File: src/rtl/lsu_pkg.sv
// -----------------------------------------------------------------------------
// lsu_pkg
// Shared definitions for the load/store unit:
//   - lsu_state_e : controller states (IDLE, ACCESS, RESP)
//   - LB..LWU     : RISC-V load funct3 encodings. Stores reuse the low codes:
//                   SB=LB, SH=LH, SW=LW, SD=LD.
//   - lsu_is_illegal : flags a funct3 that the unit rejects without touching memory
// -----------------------------------------------------------------------------
package lsu_pkg;

    typedef enum logic [1:0] {
        ST_IDLE   = 2'd0,
        ST_ACCESS = 2'd1,
        ST_RESP   = 2'd2
    } lsu_state_e;

    localparam logic [2:0] LB  = 3'b000;
    localparam logic [2:0] LH  = 3'b001;
    localparam logic [2:0] LW  = 3'b010;
    localparam logic [2:0] LD  = 3'b011;
    localparam logic [2:0] LBU = 3'b100;
    localparam logic [2:0] LHU = 3'b101;
    localparam logic [2:0] LWU = 3'b110;

    // 111 has no meaning for loads or stores. Stores have no unsigned
    // variants, so any store with funct3[2] set is also rejected.
    function automatic logic lsu_is_illegal(input logic we, input logic [2:0] funct3);
        return (funct3 == 3'b111) || (we && funct3[2]);
    endfunction

endpackage

File: src/rtl/load_store_unit.sv
// -----------------------------------------------------------------------------
// load_store_unit
// Single-outstanding load/store sequencer between a request/response pipeline
// and a word-addressed memory with combinational, already-extended read data.
//
// Ports
//   clk, rst                 clock, synchronous active-high reset
//   req_valid / req_ready    request handshake (ready only while idle)
//   req_we, req_addr,
//   req_funct3, req_wdata,
//   req_rd                   request fields, registered on acceptance
//   resp_valid / resp_ready  response handshake
//   resp_data, resp_rd,
//   resp_err                 load data (0 for stores/errors), echoed tag, illegal flag
//   mem_we, mem_address,
//   mem_mode, mem_wdata      memory drive (mode = funct3)
//   mem_rdata                memory read data
//   load_count, store_count  completed access counters (wrap at 2^32)
//
// Timing: legal request accepted at edge N -> ACCESS cycle -> response valid
// from cycle N+2. Illegal request skips ACCESS, response valid from N+1.
// -----------------------------------------------------------------------------
module load_store_unit #(
    parameter int MEM_BITS  = 20,
    parameter int DATA_SIZE = 64
) (
    input  logic                 clk,
    input  logic                 rst,

    input  logic                 req_valid,
    output logic                 req_ready,
    input  logic                 req_we,
    input  logic [MEM_BITS-1:0]  req_addr,
    input  logic [2:0]           req_funct3,
    input  logic [DATA_SIZE-1:0] req_wdata,
    input  logic [4:0]           req_rd,

    output logic                 resp_valid,
    input  logic                 resp_ready,
    output logic [DATA_SIZE-1:0] resp_data,
    output logic [4:0]           resp_rd,
    output logic                 resp_err,

    output logic                 mem_we,
    output logic [MEM_BITS-1:0]  mem_address,
    output logic [2:0]           mem_mode,
    output logic [DATA_SIZE-1:0] mem_wdata,
    input  logic [DATA_SIZE-1:0] mem_rdata,

    output logic [31:0]          load_count,
    output logic [31:0]          store_count
);
    import lsu_pkg::*;

    lsu_state_e           r_state;

    logic                 r_we;
    logic [MEM_BITS-1:0]  r_addr;
    logic [2:0]           r_funct3;
    logic [DATA_SIZE-1:0] r_wdata;

    logic [DATA_SIZE-1:0] r_resp_data;
    logic [4:0]           r_resp_rd;
    logic                 r_resp_err;

    logic [31:0]          r_load_count;
    logic [31:0]          r_store_count;

    logic                 w_illegal;

    assign w_illegal = lsu_is_illegal(req_we, req_funct3);

    assign req_ready  = (r_state == ST_IDLE);
    assign resp_valid = (r_state == ST_RESP);
    assign resp_data  = r_resp_data;
    assign resp_rd    = r_resp_rd;
    assign resp_err   = r_resp_err;

    // The memory port is driven straight from the registered request, so it
    // holds the last accepted request outside ACCESS; only the write enable
    // is qualified by the state.
    assign mem_we      = (r_state == ST_ACCESS) && r_we;
    assign mem_address = r_addr;
    assign mem_mode    = r_funct3;
    assign mem_wdata   = r_wdata;

    assign load_count  = r_load_count;
    assign store_count = r_store_count;

    always_ff @(posedge clk) begin
        if (rst) begin
            r_state       <= ST_IDLE;
            r_we          <= 1'b0;
            r_addr        <= '0;
            r_funct3      <= '0;
            r_wdata       <= '0;
            r_resp_data   <= '0;
            r_resp_rd     <= '0;
            r_resp_err    <= 1'b0;
            r_load_count  <= '0;
            r_store_count <= '0;
        end else begin
            unique case (r_state)
                ST_IDLE: begin
                    if (req_valid) begin
                        r_we      <= req_we;
                        r_addr    <= req_addr;
                        r_funct3  <= req_funct3;
                        r_wdata   <= req_wdata;
                        r_resp_rd <= req_rd;
                        if (w_illegal) begin
                            // Rejected requests answer immediately with no access.
                            r_resp_err  <= 1'b1;
                            r_resp_data <= '0;
                            r_state     <= ST_RESP;
                        end else begin
                            r_resp_err  <= 1'b0;
                            r_state     <= ST_ACCESS;
                        end
                    end
                end

                ST_ACCESS: begin
                    r_resp_data <= r_we ? '0 : mem_rdata;
                    if (r_we) begin
                        r_store_count <= r_store_count + 32'd1;
                    end else begin
                        r_load_count  <= r_load_count + 32'd1;
                    end
                    r_state <= ST_RESP;
                end

                ST_RESP: begin
                    if (resp_ready) begin
                        r_state <= ST_IDLE;
                    end
                end

                default: r_state <= ST_IDLE;
            endcase
        end
    end

endmodule

File: config.mk
export PLATFORM = asap7
export DESIGN_NAME = load_store_unit
export DESIGN_NICKNAME = d
export VERILOG_FILES = /design/src/rtl/lsu_pkg.sv /design/src/rtl/load_store_unit.sv
export SDC_FILE = /design/constraint.sdc
export NUM_CORES = 1
export LEC_CHECK = 0
export ABC_AREA = 0
export BUFFER_PORTS_ARGS = -buffer_cell BUFx2_ASAP7_75t_R
export CAP_MARGIN = 20
export CORE_UTILIZATION = 45
export CORNER = TC
export DETAILED_ROUTE_END_ITERATION = 12
export HOLD_SLACK_MARGIN = 15.0
export PLACE_DENSITY = 0.8
export SYNTH_ARGS = -nofsm -noshare
export SYNTH_HDL_FRONTEND = slang
export SYNTH_SLANG_ARGS = --single-unit
File: constraint.sdc
# times in ps, capacitances in fF
create_clock -name clk -period 425 [get_ports clk]
set_input_delay 21.25 -clock clk [delete_from_list [all_inputs] [get_ports clk]]
set_output_delay 21.25 -clock clk [all_outputs]
set_load 2 [all_outputs]
* After elaboration in Yosys (flattened, before gate mapping)
Cells that the tools add are included.
Word-level totals: input port bits 161, logic and storage cells 38, output and inout port bits 224, register bits 224
Operators by class: equality and inequality tests 6, reductions and logical operators 10, bitwise operators 1, mux-type cells 9, add/sub/neg operators 2
Operators with widths (number):
- 2-to-1 mux 64 bit | 3
- case mux 64 bit (2 select lines) | 1
- adder 32 x 1 -> 32 bit (second input constant) | 2
- AND reduction 2 bit | 4
- 2-to-1 mux 2 bit | 3
- case mux 2 bit (3 select lines) | 1
- inequality test 2 x 1 -> 1 bit (second input constant) | 2
- equality test 3 bit (second input constant) | 1
- AND reduction 3 bit | 1
- equality test 2 x 1 -> 1 bit (second input constant) | 1
- equality test 2 bit (second input constant) | 1
- logical AND 1 bit | 2
- zero test 2 bit | 1
- inequality test 2 bit (second input constant) | 1
- nonzero test 2 bit | 1
- logical OR 1 bit | 1
- 2-to-1 mux 1 bit | 1
- inverter 1 bit | 1

* Logic depth before layout (Yosys ltp)
Gate-level depths: netlist (run 1).
depth in word-level cells 5, gate-level depth with buffers 7, gate-level depth less buffers 5

* Worst setup path before layout (run 1)
Ideal clock, no wire load.
path kind register to register, start reg r_store_count[2] (netlist: store_count[2]), end reg r_store_count[16] (netlist: store_count[16]), data arrival time 292.8 ps, cell stages (with the launch flop) 8, library setup time 21.5 ps, data required time 403.5 ps, path buffers 2, path slack 110.8 ps, clock period less this slack 314.2 ps, path through DFFHQNx1 -> OR3x1 -> OR5x1 -> BUFx3 -> OR5x1 -> BUFx6f -> OR3x1 -> AOI21x1
Between the ends: longest elaborated chain between the ends 1
Ends and longest elaborated chain:
- from (decl) | RTL line load_store_unit.sv:67 | logic [31:0] r_store_count;
- from (signal assigned) | RTL line load_store_unit.sv:126 | r_store_count <= r_store_count + 32'd1;
- adder 32 x 1 -> 32 bit | RTL line load_store_unit.sv:126
No other way between the ends. A chain may end at the register's enable or synchronous reset.

* Worst setup path in the final report (run 1)
start reg r_store_count[2] (netlist: store_count[2]), end reg r_store_count[20] (netlist: store_count[20])
The elaborated chain is that of the path after synthesis.

==> results of run 1 <==
## per-stage QoR
stage / setup slack, ps / utilization [%]
2_1_floorplan: 111 / -
3_3_place_gp: 81.3 / 54.4
3_5_place_dp: 78.1 / 54.4
4_1_cts: 77.7 / 64.0
5_1_grt: 54.1 / 73.1
6_report: 62.2 / 73.1
## registers in the layout, indices dropped and copies added (netlist names), 2 cells and up
signal / count
mem_wdata: 64
resp_data: 64
load_count: 32
store_count: 32
mem_address: 20
resp_rd: 5
mem_mode: 3
r_state: 2
## cell families after synthesis
family          count (synthesis)  share of synthesized area (%)
xor+xnor                       27                           3.19
flops                         224                           48.1
compound gates                287                           22.7
simple gates                  208                           14.4
buf+inv                       308                           11.7
## worst max-delay path, cell delays in order (launching register included)
cell and delay [ps]:
DFFHQNx1 60, OR3x1 36, OR5x1 73, OR5x1 100, OR3x1 46, AOI21x1 13, BUFx2 22
## metal layers
layer  global-route usage (%)  up-vias  part of all wire [%]
M6                          0        0                     0
M4                       5.70      412                    15
M3                       24.6     1765                    50
M1                          -     5651                     -
M2                       25.1     7872                    27
M7                          0        -                     0
M5                       4.36        0                   7.1
## path summary, 6_finish.rpt
check,startpoint,end,slack (ps),cells past startpoint
worst max-delay path,store_count[2],store_count[20],62,6
worst min register to register,store_count[7],store_count[7],70,2
worst min-delay path,req_wdata[5],mem_wdata[5],6,5
worst max register to register,store_count[2],store_count[20],62,6
## timing repair
item,in CTS,in global routing
hold buffers,310,371
gates resized for setup,0,0
endpoints found under the hold margin,167,167
## layout by cell type, fill, tap and decap left out, types with 2 or more instances in the layout
| cell | netlist | layout |
|---|---|---|
| AND2x2 | 30 | 30 |
| AND3x1 | 30 | 30 |
| AO21x1 | 96 | 96 |
| AO32x1 | 64 | 64 |
| AOI21x1 | 5 | 5 |
| BUFx10 | 0 | 2 |
| BUFx2 | 76 | 1072 |
| BUFx4 | 0 | 3 |
| BUFx4f | 0 | 7 |
| BUFx6f | 1 | 7 |
| BUFx8 | 0 | 24 |
| DFFHQNx1 | 224 | 224 |
| INVx1 | 229 | 228 |
| NAND2x1 | 12 | 12 |
| NOR2x1 | 5 | 5 |
| OA211x2 | 94 | 94 |
| OAI21x1 | 26 | 26 |
| OR2x2 | 20 | 20 |
| OR3x1 | 46 | 46 |
| OR4x1 | 39 | 39 |
| OR5x1 | 23 | 23 |
| XNOR2x2 | 27 | 27 |
## area by class of cell
type,count,area [sq um],area share [%]
timing repair buffer,1073,78.7,36.0
sequential,224,65.3,29.8
multi-input combinational,522,54.7,25.0
inverter,229,10.1,4.60
clock buffer,43,6.24,2.85
tap,128,3.73,1.71
clock inverter,1,0.0729,0.0333
## power by group through the flow
| stage | clock network, mW | logic [mW] | registers (mW) |
|---|---|---|---|
| after detailed placement | 0 | 0.211 | 0.701 |
| final | 0.500 | 0.346 | 0.684 |
| after global routing | 0.517 | 0.354 | 0.684 |
| after CTS | 0.490 | 0.261 | 0.682 |
| after floorplan | 0 | 0.142 | 0.700 |
| after global placement | 0 | 0.210 | 0.701 |
==> metrics.cfg, run 1 <==
[pwr]
cellInternalPower_mw = 1.13
power_density_nw_per_um2 = 6990
p_sw_share_pct = 26.2
pwr-share-seq_pct = 44.7
ir_drop_mv = 2.56
power.leakage_nw = 210
pwr-share-clk_pct = 32.7
finalPower_mw = 1.53
switching_power_uw = 401
combPwrFrac_pct = 22.6

[critical_path]
endpoint_kind = register
cp.required_ps = 511
crit_fanout = 13
critical_path_arrival_ps = 449
timing_worst_setup_path_type = reg2reg
startpoint_type = register

[logic_synthesis]
synth.yosys.seq_area_share_pct = 48.1
postSynthCellCount = 1054
ys_warn_count = 1
synth.distinct_cells = 24
ys.flop_type = DFFHQNx1
synth_top_area_share_pct = 48.1
yosysMostFrequentCell = INVx1
synth_common_cells = INVx1 (229), DFFHQNx1 (224), AO21x1 (96), OA211x2 (94), BUFx2 (76)
synth_top_area_cell = DFFHQNx1
avgSynthCellArea_sq_um = 0.129
synthArstFlopShare_pct = 0
syn_area_sq_um = 136
synth-seq-cells = 224
syn-num-nets = 1215
ys_top_cells_by_area = DFFHQNx1 (48%), OA211x2 (8.1%), INVx1 (7.4%)

[final_layout]
instances_no_fill = 2220
fin_nets = 2238
fillers = 1064
n_antenna_cell = 0
final_layout_size_suffix_gt1_share_pct = 61.7
area_growth_pct = 61.0
final_area_sq_um = 219

[clock_network]
worstSkewPairLatency_ps = 100
h-tree-depth = 1
clkSlewWorstSetupHoldPaths_ps = 16
cts_setup_buffers = 0
cts_buffers = 27
cts_tree = built
cts.sinks = 224
cts_root_buffer = BUFx4
clockBufferDepth = 3

[floorplan]
coreArea_sq_um = 300
ioPinCount = 385
chipWidth_um = 19.4
die_h_um = 19.4
die_area_sq_um = 376
start_util_pct = 45.4
num_rows = 64

[sta]
setup_viol = 0
clock_skew_ps = 7.75
fin_crit_ps = 363
setup_tns_ps = 0
fin_crit_sh_pct = 85.4
fmax_mhz = 2760
hold_viol_final = 0
holdWs_ps = 5.94
slew-limit-headroom_pct = 44.5
tightest_slew_ps = 178
rsz0062_at_grt = false
drv_slew = 0

[detailed_routing]
drt-total-wl_mm = 5.39
wire_per_inst_um = 2.43
vias = 15700
drtPass1Iterations = 4
wl_m2_mm = 1.47
wl_m4_um = 832
drt_drc_violations_left = 0
routed_via_density = 7.07
initialDrtViolationCount = 493
drtAntennaViolNets = 0
wl_m3_mm = 2.71

[grt]
grt_pass1_wl_mm = 5.98
grt_overflow_total = 0
first_global_vias = 12035
grt_usage_pct = 12.2
grt_max_degree = 96

[placed_design]
gp_congestion = 0.586
placed_area_sq_um = 163
portBuffers = 384
dp_hpwl_mm = 2.47
dp.cells = 1495

[outcome]
outcome = completed

[min_path]
min_path_type = in2reg

[job]
maxCapViolCount = 0

Power figures use the tool's default switching activity.
==> run 2, diff against run 1 <==
--- a/config.mk
+++ b/config.mk
@@ -12,7 +12,7 @@
 export CORNER = TC
 export DETAILED_ROUTE_END_ITERATION = 12
 export HOLD_SLACK_MARGIN = 15.0
-export PLACE_DENSITY = 0.8
+export PLACE_DENSITY = 0.74
 export SYNTH_ARGS = -nofsm -noshare
 export SYNTH_HDL_FRONTEND = slang
 export SYNTH_SLANG_ARGS = --single-unit
==> run 2 against run 1 <==
Net effect:
- register-to-register slack about the same
- critical path depth shrank 3
- final cell count grew 0.27%
- worst setup slack got worse by 1.3 ps
- power is 3.0% higher
==> metrics.cfg, run 2 (same netlist as run 1, synthesis figures left out) <==
[outcome]
outcome = completed  ; unchanged

[clock_network]
hold_buffers = 310  ; unchanged
cts_resized = 0  ; unchanged
cts_root_buffer = BUFx4  ; unchanged
cts_buffers = 28  ; was 27
clockBufferDepth = 3  ; unchanged
h-tree-depth = 1  ; unchanged
cts.sinks = 224  ; unchanged
cts_tree = built  ; unchanged
worstSkewPairLatency_ps = 100  ; about the same
clkSlewWorstSetupHoldPaths_ps = 17  ; was 16 ps
cts_setup_buffers = 0  ; unchanged

[min_path]
min_path_type = in2reg  ; unchanged

[detailed_routing]
drt-total-wl_mm = 5.26  ; was 5.39 mm
drt_drc_violations_left = 0  ; unchanged
wl_m4_um = 826  ; was 832 um
initialDrtViolationCount = 517  ; was 493
wl_m2_mm = 1.48  ; was 1.47 mm
drtAntennaViolNets = 0  ; unchanged
wire_per_inst_um = 2.36  ; was 2.43 um
vias = 15524  ; was 15700
drtPass1Iterations = 4  ; unchanged
routed_via_density = 6.97  ; was 7.07
wl_m3_mm = 2.59  ; was 2.71 mm

[grt]
grt_usage_pct = 12.1  ; was 12.2%
grt_overflow_total = 0  ; unchanged
first_global_vias = 12124  ; was 12035
grt_pass1_wl_mm = 5.94  ; was 5.98 mm
grt_max_degree = 99  ; was 96

[floorplan]
num_rows = 64  ; unchanged
die_h_um = 19.4  ; unchanged
start_util_pct = 45.4  ; unchanged
coreArea_sq_um = 300  ; unchanged
ioPinCount = 385  ; unchanged
die_area_sq_um = 376  ; unchanged
chipWidth_um = 19.4  ; unchanged

[final_layout]
final_common_cell = BUFx2  ; unchanged
final_layout_size_suffix_gt1_share_pct = 61.8  ; was 61.7%
area_growth_pct = 61.7  ; was 61.0%
fillers = 1119  ; was 1064
final_area_sq_um = 220  ; was 219 sq um
n_antenna_cell = 0  ; unchanged
final_cell_mix = BUFx2 (1074), INVx1 (228), DFFHQNx1 (224), AO21x1 (96), OA211x2 (94)  ; was BUFx2 (1072), INVx1 (228), DFFHQNx1 (224), AO21x1 (96), OA211x2 (94)
fin_nets = 2239  ; was 2238

[pwr]
power.leakage_nw = 211  ; was 210 nW
ir_drop_mv = 2.72  ; was 2.56 mV
power_density_nw_per_um2 = 7170  ; was 6990 nW/um^2

[critical_path]
cp.required_ps = 404  ; was 511 ps
timing_worst_setup_path_type = reg2out  ; was reg2reg
crit_fanout = 94  ; was 13
critical_path_arrival_ps = 343  ; was 449 ps
startpoint_type = register  ; unchanged
endpoint_kind = output pin  ; was register

[job]
maxCapViolCount = 0  ; unchanged

[sta]
clock_skew_ps = 7.61  ; was 7.75 ps
setup_tns_ps = 0  ; unchanged
fin_crit_sh_pct = 85.7  ; was 85.4%
fin_crit_ps = 364  ; was 363 ps
setup_viol = 0  ; unchanged
drv_slew = 0  ; unchanged
fmax_mhz = 2750  ; was 2760 MHz
rsz0062_at_grt = false  ; unchanged
hold_viol_final = 0  ; unchanged
tightest_slew_ps = 210  ; was 178 ps
slew-limit-headroom_pct = 34.4  ; was 44.5%

[placed_design]
gp_congestion = 0.581  ; was 0.586
dp_hpwl_mm = 2.45  ; was 2.47 mm
portBuffers = 384  ; unchanged
placed_area_sq_um = 163  ; about the same

[run 2: path summary, 6_finish.rpt]
check                       from              end  slack (ps)  depth (start not counted)
hold / removal     req_wdata[57]    mem_wdata[57]           4                          5
setup / recovery      r_state[0]        req_ready          61                          3
hold reg to reg    load_count[2]    load_count[2]          71                          2
setup reg to reg  store_count[2]  store_count[16]          63                          6
[run 2: metal layers]
metal | track usage, % | vias to the layer above | share of wire [%]
M1 | - | 5658 | -
M2 | 25.3 | 7850 | 28
M3 | 24.0 | 1634 | 49
M4 | 6.04 | 378 | 16
M5 | 4.29 | 4 | 6.8
M6 | 0 | 0 | 0
M7 | 0 | - | 0
[run 2: area by class of cell]
class / count / area, sq um / area share [%]
clock inverters: 1 / 0.0729 / 0.0332
flip-flops and latches: 224 / 65.3 / 29.7
inverters: 229 / 10.1 / 4.58
repair buffers: 1073 / 78.7 / 35.8
well taps: 128 / 3.73 / 1.70
multi-input cells: 522 / 54.7 / 24.9
clock buffers: 49 / 7.16 / 3.26
[run 2: critical path, stage by stage, from the launching register on]
cell and delay, ps:
DFFHQNx1 76, AND2x2 36, BUFx6f 42, BUFx2 48
[run 2: where the power goes]
group | internal [mW] | total (mW) | switching (mW)
logic | 0.190 | 0.345 | 0.154
clock network | 0.308 | 0.548 | 0.240
registers | 0.670 | 0.684 | 0.0130
[run 2: through the flow]
stage | setup slack [ps] | utilization, % | instances | power (mW) | hold WS (ps)
after floorplan | 111 | - | 1054 | 0.842 | 28.2
after global placement | 80.6 | 54.4 | 1494 | 0.911 | 44.8
after detailed placement | 77.1 | 54.4 | 1494 | 0.912 | 45.1
after CTS | 73.9 | 64.3 | 1854 | 1.48 | -50.1
after global routing | 52.7 | 73.4 | 2226 | 1.60 | -2.08
final | 60.9 | 73.4 | 2226 | 1.58 | 4.22
==> run 3, diff against run 2 <==
--- a/config.mk
+++ b/config.mk
@@ -8,11 +8,10 @@
 export ABC_AREA = 0
 export BUFFER_PORTS_ARGS = -buffer_cell BUFx2_ASAP7_75t_R
 export CAP_MARGIN = 20
-export CORE_UTILIZATION = 45
+export CORE_UTILIZATION = 38
 export CORNER = TC
 export DETAILED_ROUTE_END_ITERATION = 12
 export HOLD_SLACK_MARGIN = 15.0
-export PLACE_DENSITY = 0.74
 export SYNTH_ARGS = -nofsm -noshare
 export SYNTH_HDL_FRONTEND = slang
 export SYNTH_SLANG_ARGS = --single-unit
==> run 3 against run 2 <==
Net effect:
- clock-buffer cell count shrank 1
- register-to-register slack got worse by 4 ps
- worst hold slack lost 0.37 ps
- sequential power hardly changed
- via count fell by 5.9%
- clock skew fell by 0.61 ps
- global-route usage is 1.7 points lower
- largest power group unchanged
- routed wire length shrank 9.6%
- final cell count rose by 0.76%
==> metrics.cfg, run 3 (same netlist as run 1, synthesis figures left out) <==
[pwr]
ir_drop_mv = 2.00  ; was 2.72 mV
power.leakage_nw = 212  ; was 211 nW
power_density_nw_per_um2 = 7040  ; was 7170 nW/um^2

[clock_network]
cts.sinks = 224  ; unchanged
h-tree-depth = 1  ; unchanged
clkSlewWorstSetupHoldPaths_ps = 16  ; was 17 ps
hold_buffers = 313  ; was 310
clockBufferDepth = 3  ; unchanged
cts_buffers = 28  ; unchanged
cts_root_buffer = BUFx4  ; unchanged
cts_resized = 0  ; unchanged
cts_setup_buffers = 0  ; unchanged
worstSkewPairLatency_ps = 101  ; was 100 ps
cts_tree = built  ; unchanged

[floorplan]
chipWidth_um = 20.9  ; was 19.4 um
num_rows = 69  ; was 64
die_area_sq_um = 437  ; was 376 sq um
ioPinCount = 385  ; unchanged
die_h_um = 20.9  ; was 19.4 um
coreArea_sq_um = 351  ; was 300 sq um
start_util_pct = 38.7  ; was 45.4%

[grt]
grt_usage_pct = 10.4  ; was 12.1%
grt_pass1_wl_mm = 5.99  ; was 5.94 mm
grt_max_degree = 96  ; was 99
grt_overflow_total = 0  ; unchanged
first_global_vias = 11821  ; was 12124

[detailed_routing]
wl_m2_mm = 1.52  ; was 1.48 mm
drt-total-wl_mm = 4.75  ; was 5.26 mm
wl_m4_um = 690  ; was 826 um
wl_m3_mm = 2.32  ; was 2.59 mm
drt_drc_violations_left = 0  ; unchanged
drtPass1Iterations = 4  ; unchanged
routed_via_density = 6.51  ; was 6.97
wire_per_inst_um = 2.12  ; was 2.36 um
vias = 14612  ; was 15524
initialDrtViolationCount = 306  ; was 517
drtAntennaViolNets = 0  ; unchanged

[sta]
holdWs_ps = 3.85  ; was 4.22 ps
drv_slew = 0  ; unchanged
fmax_mhz = 2660  ; was 2750 MHz
tightest_slew_ps = 226  ; was 210 ps
finalWorstSetupSlack_ps = 48.6  ; was 60.9 ps
fin_crit_ps = 376  ; was 364 ps
slew-limit-headroom_pct = 29.5  ; was 34.4%
rsz0062_at_grt = false  ; unchanged
clock_skew_ps = 7.00  ; was 7.61 ps
fin_crit_sh_pct = 88.6  ; was 85.7%
hold_viol_final = 0  ; unchanged
setup_tns_ps = 0  ; unchanged
setup_viol = 0  ; unchanged

[final_layout]
final_area_sq_um = 221  ; was 220 sq um
fin_nets = 2247  ; was 2239
final_layout_size_suffix_gt1_share_pct = 61.9  ; was 61.8%
final_common_cell = BUFx2  ; unchanged
final_cell_mix = BUFx2 (1079), INVx1 (228), DFFHQNx1 (224), AO21x1 (96), OA211x2 (94)  ; was BUFx2 (1074), INVx1 (228), DFFHQNx1 (224), AO21x1 (96), OA211x2 (94)
n_antenna_cell = 0  ; unchanged
area_growth_pct = 62.3  ; was 61.7%

[critical_path]
startpoint_type = register  ; unchanged
cp.required_ps = 404  ; about the same
r2r_cells = 6  ; unchanged
critical_path_arrival_ps = 355  ; was 343 ps
crit_fanout = 94  ; unchanged
endpoint_kind = output pin  ; unchanged
timing_worst_setup_path_type = reg2out  ; unchanged

[min_path]
min_path_type = in2reg  ; unchanged
holdPathStages = 5  ; unchanged

[placed_design]
gp_congestion = 0.571  ; was 0.581
dp_hpwl_mm = 2.56  ; was 2.45 mm
placed_area_sq_um = 163  ; about the same
portBuffers = 384  ; unchanged
place_ws_ps = 74.6  ; was 77.1 ps

[job]
maxCapViolCount = 0  ; unchanged

[outcome]
outcome = completed  ; unchanged

run 3: final cells by class:
type	count	area (sq um)
multi-input combinational	522	54.7
tap	138	4.02
timing repair buffer	1081	79.3
sequential	224	65.3
fill	1557	131
clock buffer	48	7.03
inverter	229	10.1
clock inverter	1	0.0729
run 3: path summary, 6_finish.rpt:
| kind | start | end | slack [ps] |
|---|---|---|---|
| worst max register to register | store_count[2] | store_count[18] | 60 |
| worst max-delay path | r_state[0] | req_ready | 49 |
| worst min-delay path | req_wdata[41] | mem_wdata[41] | 4 |
| worst min register to register | store_count[7] | store_count[7] | 70 |
run 3: stage by stage:
step	cells	power [mW]	utilization, %
CTS	1868	1.48	55.0
detailed placement	1506	0.913	46.5
global placement	1506	0.913	46.5
floorplan	1054	0.842	-
finish	2243	1.55	62.8
global route	2243	1.59	62.8
run 3: critical path, cell delays in order, from the launching register on:
cell and delay (ps):
DFFHQNx1 74, AND2x2 36, BUFx6f 29, BUFx2 58
run 3: power breakdown:
group / internal, mW / total, mW / switching [mW] / leakage, nW
Sequential: 0.671 / 0.682 / 0.0108 / 49.8
Clock: 0.303 / 0.534 / 0.231 / 9.27
Combinational: 0.191 / 0.338 / 0.146 / 153
run 3: routing by layer:
| metal | GRT usage, % | part of all wire [%] |
|---|---|---|
| M2 | 22.4 | 32 |
| M5 | 3.34 | 4.7 |
| M4 | 5.88 | 15 |
| M3 | 19.7 | 49 |
| M7 | 0 | 0 |
| M6 | 0 | 0.021 |
